===== src/rtl/pe_launch_ctrl_pkg.sv =====
`default_nettype none
// ============================================================================
// Module      : pe_launch_ctrl_pkg
// Description : Shared definitions for the PE launch controller. Holds the
//               run-state encoding, register indices, CTRL/IRQ_CLR bit
//               positions, STATUS field positions, and a small state helper.
// Revision    : 1.0 - initial release
// ============================================================================
package pe_launch_ctrl_pkg;

    // Run-state encoding. The value is visible to the host in STATUS[2:0].
    typedef enum logic [2:0] {
        ST_IDLE  = 3'd0,
        ST_PULSE = 3'd1,
        ST_RUN   = 3'd2,
        ST_DONE  = 3'd3,
        ST_ERR   = 3'd4
    } state_e;

    // Register indices on the chip-select bus
    localparam logic [2:0] C_REG_CTRL       = 3'd0;
    localparam logic [2:0] C_REG_STATUS     = 3'd1;
    localparam logic [2:0] C_REG_EXPECT     = 3'd2;
    localparam logic [2:0] C_REG_TIMEOUT    = 3'd3;
    localparam logic [2:0] C_REG_RESULT_CNT = 3'd4;
    localparam logic [2:0] C_REG_IRQ_CLR    = 3'd5;

    // CTRL and IRQ_CLR bit positions
    localparam int C_CTRL_START_BIT = 0;
    localparam int C_CTRL_ABORT_BIT = 1;
    localparam int C_CTRL_IRQEN_BIT = 2;
    localparam int C_IRQCLR_BIT     = 0;

    // STATUS field positions
    localparam int C_STAT_STATE_LSB = 0;
    localparam int C_STAT_STATE_W   = 3;
    localparam int C_STAT_DONE_BIT  = 3;
    localparam int C_STAT_TMO_BIT   = 4;

    // A launch is in flight (shader held in reset pulse or running)
    function automatic logic is_active(input state_e s);
        return (s == ST_PULSE) || (s == ST_RUN);
    endfunction

endpackage
`default_nettype wire


===== src/rtl/pe_watchdog.sv =====
`default_nettype none
// ============================================================================
// Module      : pe_watchdog
// Description : Loadable down-counter used as the launch watchdog. Loading a
//               zero value leaves it disarmed, so it never expires.
// Ports       : clk_i       - clock
//               rst_ni      - async active-low reset
//               load_i      - load load_val_i (arms when non-zero)
//               load_val_i  - reload value
//               dec_i       - decrement enable (one count per cycle)
//               expire_o    - this cycle's decrement reaches zero
//               zero_o      - counter currently holds zero
// Revision    : 1.0 - initial release
// ============================================================================
module pe_watchdog #(
    parameter int Width = 24
) (
    input  logic             clk_i,
    input  logic             rst_ni,
    input  logic             load_i,
    input  logic [Width-1:0] load_val_i,
    input  logic             dec_i,
    output logic             expire_o,
    output logic             zero_o
);

    logic [Width-1:0] count_q, count_d;
    logic             armed_q, armed_d;

    always_comb begin
        count_d = count_q;
        armed_d = armed_q;
        if (load_i) begin
            count_d = load_val_i;
            armed_d = (load_val_i != '0);
        end else if (dec_i && armed_q) begin
            count_d = count_q - 1'b1;
            // Disarm on the final count so it fires exactly once per load
            if (count_q == Width'(1)) begin
                armed_d = 1'b0;
            end
        end
    end

    always_ff @(posedge clk_i or negedge rst_ni) begin
        if (!rst_ni) begin
            count_q <= '0;
            armed_q <= 1'b0;
        end else begin
            count_q <= count_d;
            armed_q <= armed_d;
        end
    end

    // Expiry is flagged in the cycle whose decrement takes the count to zero,
    // so a load of N fires at the end of the Nth enabled cycle.
    assign expire_o = dec_i && armed_q && (count_q == Width'(1));
    assign zero_o   = (count_q == '0);

endmodule
`default_nettype wire


===== src/rtl/pe_launch_ctrl.sv =====
`default_nettype none
// ============================================================================
// Module      : pe_launch_ctrl
// Description : Host-facing run controller for one PE shader instance. Owns
//               the shader reset, sequences launch (reset pulse, run, result
//               counting, completion or watchdog timeout), and exposes
//               control/status registers and a level interrupt.
// Ports       : iClk, iReset_n          - clock, async active-low reset
//               iChipSelect_n, iWrite_n,
//               iRead_n, iAddress, iData - register bus (active-low strobes)
//               oData                    - registered read data (1 cycle)
//               iReady_out               - PE lane ready; all high = 1 beat
//               oShader_rst_n            - shader reset, high only in RUN
//               oLoad_allow              - instruction ROM writes permitted
//               oBusy                    - launch in flight (PULSE or RUN)
//               oIrq                     - irq_en & (done | timeout)
// Revision    : 1.0 - initial release
// ============================================================================
module pe_launch_ctrl
    import pe_launch_ctrl_pkg::*;
#(
    parameter int CntWidth       = 16,
    parameter int TimeoutWidth   = 24,
    parameter int RstPulseCycles = 2
) (
    input  logic        iClk,
    input  logic        iReset_n,
    input  logic        iChipSelect_n,
    input  logic        iWrite_n,
    input  logic        iRead_n,
    input  logic [2:0]  iAddress,
    input  logic [31:0] iData,
    output logic [31:0] oData,
    input  logic [3:0]  iReady_out,
    output logic        oShader_rst_n,
    output logic        oLoad_allow,
    output logic        oBusy,
    output logic        oIrq
);

    localparam int PulseW = $clog2(RstPulseCycles + 1);

    state_e                  state_q, state_d;
    logic [PulseW-1:0]       pulse_cnt_q, pulse_cnt_d;
    logic [CntWidth-1:0]     expect_q, expect_d;
    logic [TimeoutWidth-1:0] timeout_q, timeout_d;
    logic [CntWidth-1:0]     result_cnt_q, result_cnt_d;
    logic                    done_q, done_d;
    logic                    tmo_q, tmo_d;
    logic                    irq_en_q, irq_en_d;
    logic [31:0]             rdata_q, rdata_d;
    logic                    shader_rst_n_q, shader_rst_n_d;
    logic                    load_allow_q, load_allow_d;
    logic                    busy_q, busy_d;
    logic                    irq_q, irq_d;

    logic                    w_wr, w_rd, w_ctrl_wr;
    logic                    w_start, w_abort, w_irq_clr;
    logic                    w_beat, w_complete;
    logic [CntWidth:0]       w_cnt_inc;
    logic                    w_wd_load, w_wd_dec, w_wd_expire, w_wd_zero;
    logic                    w_unused_bits;

    assign w_wr      = !iChipSelect_n && !iWrite_n;
    assign w_rd      = !iChipSelect_n && !iRead_n;
    assign w_ctrl_wr = w_wr && (iAddress == C_REG_CTRL);
    assign w_abort   = w_ctrl_wr && iData[C_CTRL_ABORT_BIT];
    // Abort in the same write suppresses start
    assign w_start   = w_ctrl_wr && iData[C_CTRL_START_BIT] && !iData[C_CTRL_ABORT_BIT];
    assign w_irq_clr = w_wr && (iAddress == C_REG_IRQ_CLR) && iData[C_IRQCLR_BIT];

    assign w_beat     = (state_q == ST_RUN) && (&iReady_out);
    // One bit wider so a saturated counter never aliases onto EXPECT
    assign w_cnt_inc  = (CntWidth+1)'(result_cnt_q) + (CntWidth+1)'(1);
    assign w_complete = w_beat && (w_cnt_inc == (CntWidth+1)'(expect_q));

    // Watchdog is armed on the last PULSE cycle and counts only in RUN
    assign w_wd_load = (state_q == ST_PULSE) && (pulse_cnt_q == PulseW'(1)) && !w_abort;
    assign w_wd_dec  = (state_q == ST_RUN);

    pe_watchdog #(
        .Width (TimeoutWidth)
    ) u_watchdog (
        .clk_i      (iClk),
        .rst_ni     (iReset_n),
        .load_i     (w_wd_load),
        .load_val_i (timeout_q),
        .dec_i      (w_wd_dec),
        .expire_o   (w_wd_expire),
        .zero_o     (w_wd_zero)
    );

    // High data bits beyond the widest register and the zero flag are unused
    assign w_unused_bits = ^{iData, w_wd_zero};

    always_comb begin
        state_d      = state_q;
        pulse_cnt_d  = pulse_cnt_q;
        expect_d     = expect_q;
        timeout_d    = timeout_q;
        result_cnt_d = result_cnt_q;
        irq_en_d     = irq_en_q;
        rdata_d      = rdata_q;
        // IRQ_CLR drops the old flags; a flag set below still wins
        done_d       = done_q && !w_irq_clr;
        tmo_d        = tmo_q && !w_irq_clr;

        // Register writes (launch parameters are frozen while in flight)
        if (w_wr) begin
            case (iAddress)
                C_REG_CTRL:    irq_en_d = iData[C_CTRL_IRQEN_BIT];
                C_REG_EXPECT:  if (!is_active(state_q)) expect_d = iData[CntWidth-1:0];
                C_REG_TIMEOUT: if (!is_active(state_q)) timeout_d = iData[TimeoutWidth-1:0];
                default:       ;
            endcase
        end

        // Launch sequencer
        if (w_abort) begin
            state_d = ST_IDLE;
        end else begin
            case (state_q)
                ST_IDLE, ST_DONE, ST_ERR: begin
                    if (w_start) begin
                        tmo_d = 1'b0;
                        if (expect_q != '0) begin
                            state_d      = ST_PULSE;
                            pulse_cnt_d  = PulseW'(RstPulseCycles);
                            result_cnt_d = '0;
                            done_d       = 1'b0;
                        end else begin
                            // Nothing to wait for: complete without releasing the shader
                            state_d = ST_DONE;
                            done_d  = 1'b1;
                        end
                    end
                end
                ST_PULSE: begin
                    pulse_cnt_d = pulse_cnt_q - 1'b1;
                    if (pulse_cnt_q == PulseW'(1)) begin
                        state_d = ST_RUN;
                    end
                end
                ST_RUN: begin
                    if (w_beat && (result_cnt_q != '1)) begin
                        result_cnt_d = result_cnt_q + 1'b1;
                    end
                    // Completion outranks a simultaneous watchdog expiry
                    if (w_complete) begin
                        state_d = ST_DONE;
                        done_d  = 1'b1;
                    end else if (w_wd_expire) begin
                        state_d = ST_ERR;
                        tmo_d   = 1'b1;
                    end
                end
                default: state_d = ST_IDLE;
            endcase
        end

        // Read path samples the pre-edge register values
        if (w_rd) begin
            rdata_d = '0;
            case (iAddress)
                C_REG_STATUS: begin
                    rdata_d[C_STAT_STATE_LSB +: C_STAT_STATE_W] = state_q;
                    rdata_d[C_STAT_DONE_BIT] = done_q;
                    rdata_d[C_STAT_TMO_BIT]  = tmo_q;
                end
                C_REG_EXPECT:     rdata_d = 32'(expect_q);
                C_REG_TIMEOUT:    rdata_d = 32'(timeout_q);
                C_REG_RESULT_CNT: rdata_d = 32'(result_cnt_q);
                default:          rdata_d = '0;
            endcase
        end

        // Outputs are derived from the next state so they register in step
        shader_rst_n_d = (state_d == ST_RUN);
        busy_d         = is_active(state_d);
        load_allow_d   = !is_active(state_d);
        irq_d          = irq_en_d && (done_d || tmo_d);
    end

    always_ff @(posedge iClk or negedge iReset_n) begin
        if (!iReset_n) begin
            state_q        <= ST_IDLE;
            pulse_cnt_q    <= '0;
            expect_q       <= '0;
            timeout_q      <= '0;
            result_cnt_q   <= '0;
            done_q         <= 1'b0;
            tmo_q          <= 1'b0;
            irq_en_q       <= 1'b0;
            rdata_q        <= '0;
            shader_rst_n_q <= 1'b0;
            load_allow_q   <= 1'b1;
            busy_q         <= 1'b0;
            irq_q          <= 1'b0;
        end else begin
            state_q        <= state_d;
            pulse_cnt_q    <= pulse_cnt_d;
            expect_q       <= expect_d;
            timeout_q      <= timeout_d;
            result_cnt_q   <= result_cnt_d;
            done_q         <= done_d;
            tmo_q          <= tmo_d;
            irq_en_q       <= irq_en_d;
            rdata_q        <= rdata_d;
            shader_rst_n_q <= shader_rst_n_d;
            load_allow_q   <= load_allow_d;
            busy_q         <= busy_d;
            irq_q          <= irq_d;
        end
    end

    assign oData         = rdata_q;
    assign oShader_rst_n = shader_rst_n_q;
    assign oLoad_allow   = load_allow_q;
    assign oBusy         = busy_q;
    assign oIrq          = irq_q;

endmodule
`default_nettype wire


===== config.mk =====
export PLATFORM = ihp-sg13g2
export DESIGN_NAME = pe_launch_ctrl
export DESIGN_NICKNAME = d
export VERILOG_FILES = /design/src/rtl/pe_launch_ctrl_pkg.sv /design/src/rtl/pe_watchdog.sv /design/src/rtl/pe_launch_ctrl.sv
export SDC_FILE = /design/constraint.sdc
export NUM_CORES = 1
export LEC_CHECK = 0
export BUFFER_PORTS_ARGS = -buffer_cell sg13g2_buf_2
export CAP_MARGIN = 10
export CORE_MARGIN = 30
export CORE_UTILIZATION = 30
export DETAILED_ROUTE_END_ITERATION = 16
export PLACE_DENSITY = 0.57
export SETUP_SLACK_MARGIN = 0.1
export SLEW_MARGIN = 20
export SYNTH_ARGS = -nofsm -noshare
export SYNTH_HDL_FRONTEND = slang
export SYNTH_SLANG_ARGS = --single-unit

===== constraint.sdc =====
create_clock -name iClk -period 2.3 [get_ports iClk]
set_clock_uncertainty 0.2 [all_clocks]
set_input_delay 0.115 -clock iClk [delete_from_list [all_inputs] [get_ports iClk]]
set_output_delay 0.115 -clock iClk [all_outputs]
set_load 0.02 [all_outputs]

==> results.py <==
metrics = {
    "yosys": {
        "synth_flop_cell": "dfrbpq_1",
        "synthSimpleGateAreaFrac": 0.2013,
        "synth-seq-cells": 117,
        "ys_types": 31,
        "syn_avg_cell_area_um2": 16.30,
        "syn_inst": 728,
        "muxShareOfSynthArea": 0.08408,
        "synth_compound_area_frac": 0.1332,
        "yosysWarnings": 1,
        "synth_comb_area_leader": "simple AND/OR/NAND/NOR gates",
        "synth_area_um2": 11870,
        "synth_xor_xnor_area_share": 0.02201,
        "ys_seq_area_frac": 0.4829,
    },
    "power": {
        "p_leak_nw": 1614,
        "power.switching_mw": 1.633,
        "p_seq_frac": 0.479,
        "swShare": 0.2174,
        "combPwrFrac": 0.135,
        "p_clk_frac": 0.386,
        "p_per_area_nw_per_um2": 518.5,
        "ir_worst_vdd_mv": 19.97,
        "p_int_mw": 5.876,
    },
    "cts": {
        "cts_max_path_buffers": 3,
        "tritoncts": "built",
        "ctsResizeCount": 0,
        "htree_levels": 5,
        "numCtsBuffers": 49,
        "clk_latency_ns": 0.38,
        "cts.sinks": 117,
        "cts-root-buf": "buf_8",
        "path_clk_slew_ns": 0.03,
    },
    "outcome": {
        "status": "complete, but fails checks",
        "violations": "fanout limit",
    },
    "drt": {
        "drt_pass1_iterations": 4,
        "drt_iter0_markers": 211,
        "ant_nets": 0,
        "vias": 5576,
        "avgViaCountPerCell": 6.202,
        "post_drt_wl_per_cell_um": 28.69,
        "routed_wl_um": 25790,
        "drcViolationCount": 0,
    },
    "worst_setup_path": {
        "critPathLaunch": "state_q[1]",
        "r2r_start": "state_q[1]",
        "required_ns": 2.35,
        "start_kind": "register",
        "crit_family": "simple AND/OR/NAND/NOR gates",
        "crit_arrival_ns": 2.04,
        "critPathMaxStageDelay_ns": 0.29,
        "setup.worst_path.end_class": "register",
        "timing.critical_path.mode_cell": "o21ai_1",
        "crit_buf_inv": 1,
        "critPathSlowestCell": "nor2b_1",
        "worstPathMaxFanout": 5,
        "critical_path_class": "reg -> reg",
        "crit_chain": "nor2b_1 > nand2_1 > nor2_1 > a21oi_1 > o21ai_1 > nand3_1 > buf_1 > o21ai_1 > o21ai_1",
    },
    "floorplanning": {
        "n_tap_cell": 0,
        "die-area_um2": 67030,
        "rows": 52,
        "io_pins": 80,
        "die_x_um": 258.9,
        "core-area_um2": 38970,
        "die_height_um": 258.9,
        "initial_core_util": 0.3046,
    },
    "layout": {
        "antenna_cells": 0,
        "final_common_cell": "dfrbpq_1",
        "syn_to_final_growth_pct": 22.03,
        "drive_gt1_frac": 0.1413,
        "postLayoutCoreUtil": 0.3717,
        "multi_input_area_um2": 5231,
        "seq_area_um2": 5732,
        "layout.cells.most_common_list": "dfrbpq_1, o21ai_1, buf_2, buf_1, nand2_1",
        "fillerInstances": 2499,
        "num-nets-final": 934,
    },
    "sta": {
        "tns_ns": 0,
        "timing.hold.ws_ns": 0.07875,
        "drv_fanout": 1,
        "worst_pin_slew_ns": 0.5061,
        "finalHoldViolations": 0,
        "max_slew_margin": 0.7981,
        "fin_crit_ns": 1.998,
        "final-max-slew-violation-count": 0,
        "rsz0062_at_grt": "no",
        "worst_slack_ns": 0.3015,
        "fmax_ghz": 0.5004,
        "finalSetupViolCount": 0,
        "period_share": 0.8689,
    },
    "grt": {
        "metal3_usage": 0.08765,
        "gr-usage-metal2": 0.1215,
        "antenna_found_initial": 0,
        "grt_max_degree": 17,
        "grtUsagemetal4": 0,
        "grt_pass1_wl_um": 39200,
        "grt_pass1_vias": 5810,
        "grtUsageTotal": 0.05146,
        "overflow": 0,
        "grt-busiest-layer": "Metal2",
    },
    "hold_path": {
        "hp-class": "reg -> reg",
        "hp-start": "oData[4]",
    },
    "place": {
        "dpl_worst_slack_ns": 0.1932,
        "io_buffer_count": 63,
        "place.gp.congestion": 0.5019,
        "dp_hpwl_um": 19940,
    },
    "run": {
        "maxCapViolations": 0,
    },
}
==> cell families after synthesis <==
kind of cell | Yosys count
multiplexers | 55
other | 1
XOR/XNOR | 18
AO/OA/AOI/OAI | 162
AND/OR/NAND/NOR | 266
flip-flops | 117
buffers and inverters | 109
==> power by group through the flow <==
stage          clock network, mW  logic [mW]  registers, mW
6_report                    2.90        1.01           3.60
5_1_grt                     3.03        1.12           3.66
4_1_cts                     2.93        1.02           3.61
3_5_place_dp                   0       0.976           3.63
3_3_place_gp                   0       0.970           3.63
2_1_floorplan                  0       0.784           3.49
==> synthesized netlist by cell type (3+ instances only) <==
cell	instances	area, µm²
nand2_1	64	464.5
and2_1	15	136.1
nor2_1	52	377.4
nor2b_1	18	163.3
or4_1	4	58.06
nand4_1	14	152.4
nor4_1	21	228.6
xnor2_1	12	174.2
or2_1	8	72.58
or3_1	4	50.80
mux2_1	55	997.9
buf_4	6	87.09
a21oi_1	31	281.2
nor3_1	15	136.1
dfrbpq_1	117	5732
a221oi_1	7	101.6
nor3_2	3	48.99
a21o_1	5	63.50
o21ai_1	88	798.3
buf_8	7	165.1
nand3_1	18	163.3
nand3b_1	10	127.0
buf_2	14	127.0
inv_1	41	223.2
xor2_1	6	87.09
buf_1	41	297.6
a22oi_1	31	336.3
nand2b_1	17	154.2
==> worst reg2reg max path: stages, from the launching register on <==
cell	delay [ns]
dfrbpq_1	0.21
nor2b_1	0.29
nand2_1	0.15
nor2_1	0.16
a21oi_1	0.10
o21ai_1	0.12
nand3_1	0.25
buf_1	0.18
o21ai_1	0.13
o21ai_1	0.07
==> stage by stage <==
stage | instance area, µm² | cells | total power, mW
global placement | 12370 | 804 | 4.595
CTS | 14450 | 896 | 7.552
floorplan | 11920 | 735 | 4.277
detailed placement | 12370 | 804 | 4.606
global route | 14480 | 899 | 7.808
finish | 14480 | 899 | 7.510
==> sequential cells by signal, summed over array words and instances (netlist names), 2 cells and up <==
register            cells
timeout_q              24
u_watchdog.count_q     24
pulse_cnt_q             2
state_q                 3
oData                  24
expect_q               16
result_cnt_q           16
==> per-layer routing <==
metal	routed length, µm	vias up
Metal5	0	-
Metal4	695	0
Metal3	12000	94
Metal2	13090	2542
Metal1	-	2940
==> final timing paths <==
check / slack (ns) / depth (start not counted) / endpoint
setup reg to reg: 0.30 / 9 / result_cnt_q[4]
hold reg to reg: 0.08 / 2 / oData[4]
hold / removal: 0.08 / 2 / oData[4]
setup / recovery: 0.30 / 9 / result_cnt_q[4]
min in group asynchronous: 0.17 / 2 / timeout_q[3]
max in group asynchronous: 1.09 / 5 / oData[5]
==> cell type report <==
class,count,share of cell area
Clock inverter,11,0.004134
Sequential cell,117,0.3957
Timing Repair Buffer,172,0.1157
Clock buffer,49,0.1038
Tie cell,8,0.004009
Multi-Input combinational cell,501,0.3611
Inverter,41,0.01541
==> what timing repair did <==
action / 4_1_cts / 5_1_grt
setup buffers: 0 / 3
endpoints found under the hold margin: 63 / 0
hold buffers: 32 / 0
endpoints found under the setup margin: 0 / 24
Note: power is estimated with default switching activity, not from simulation.
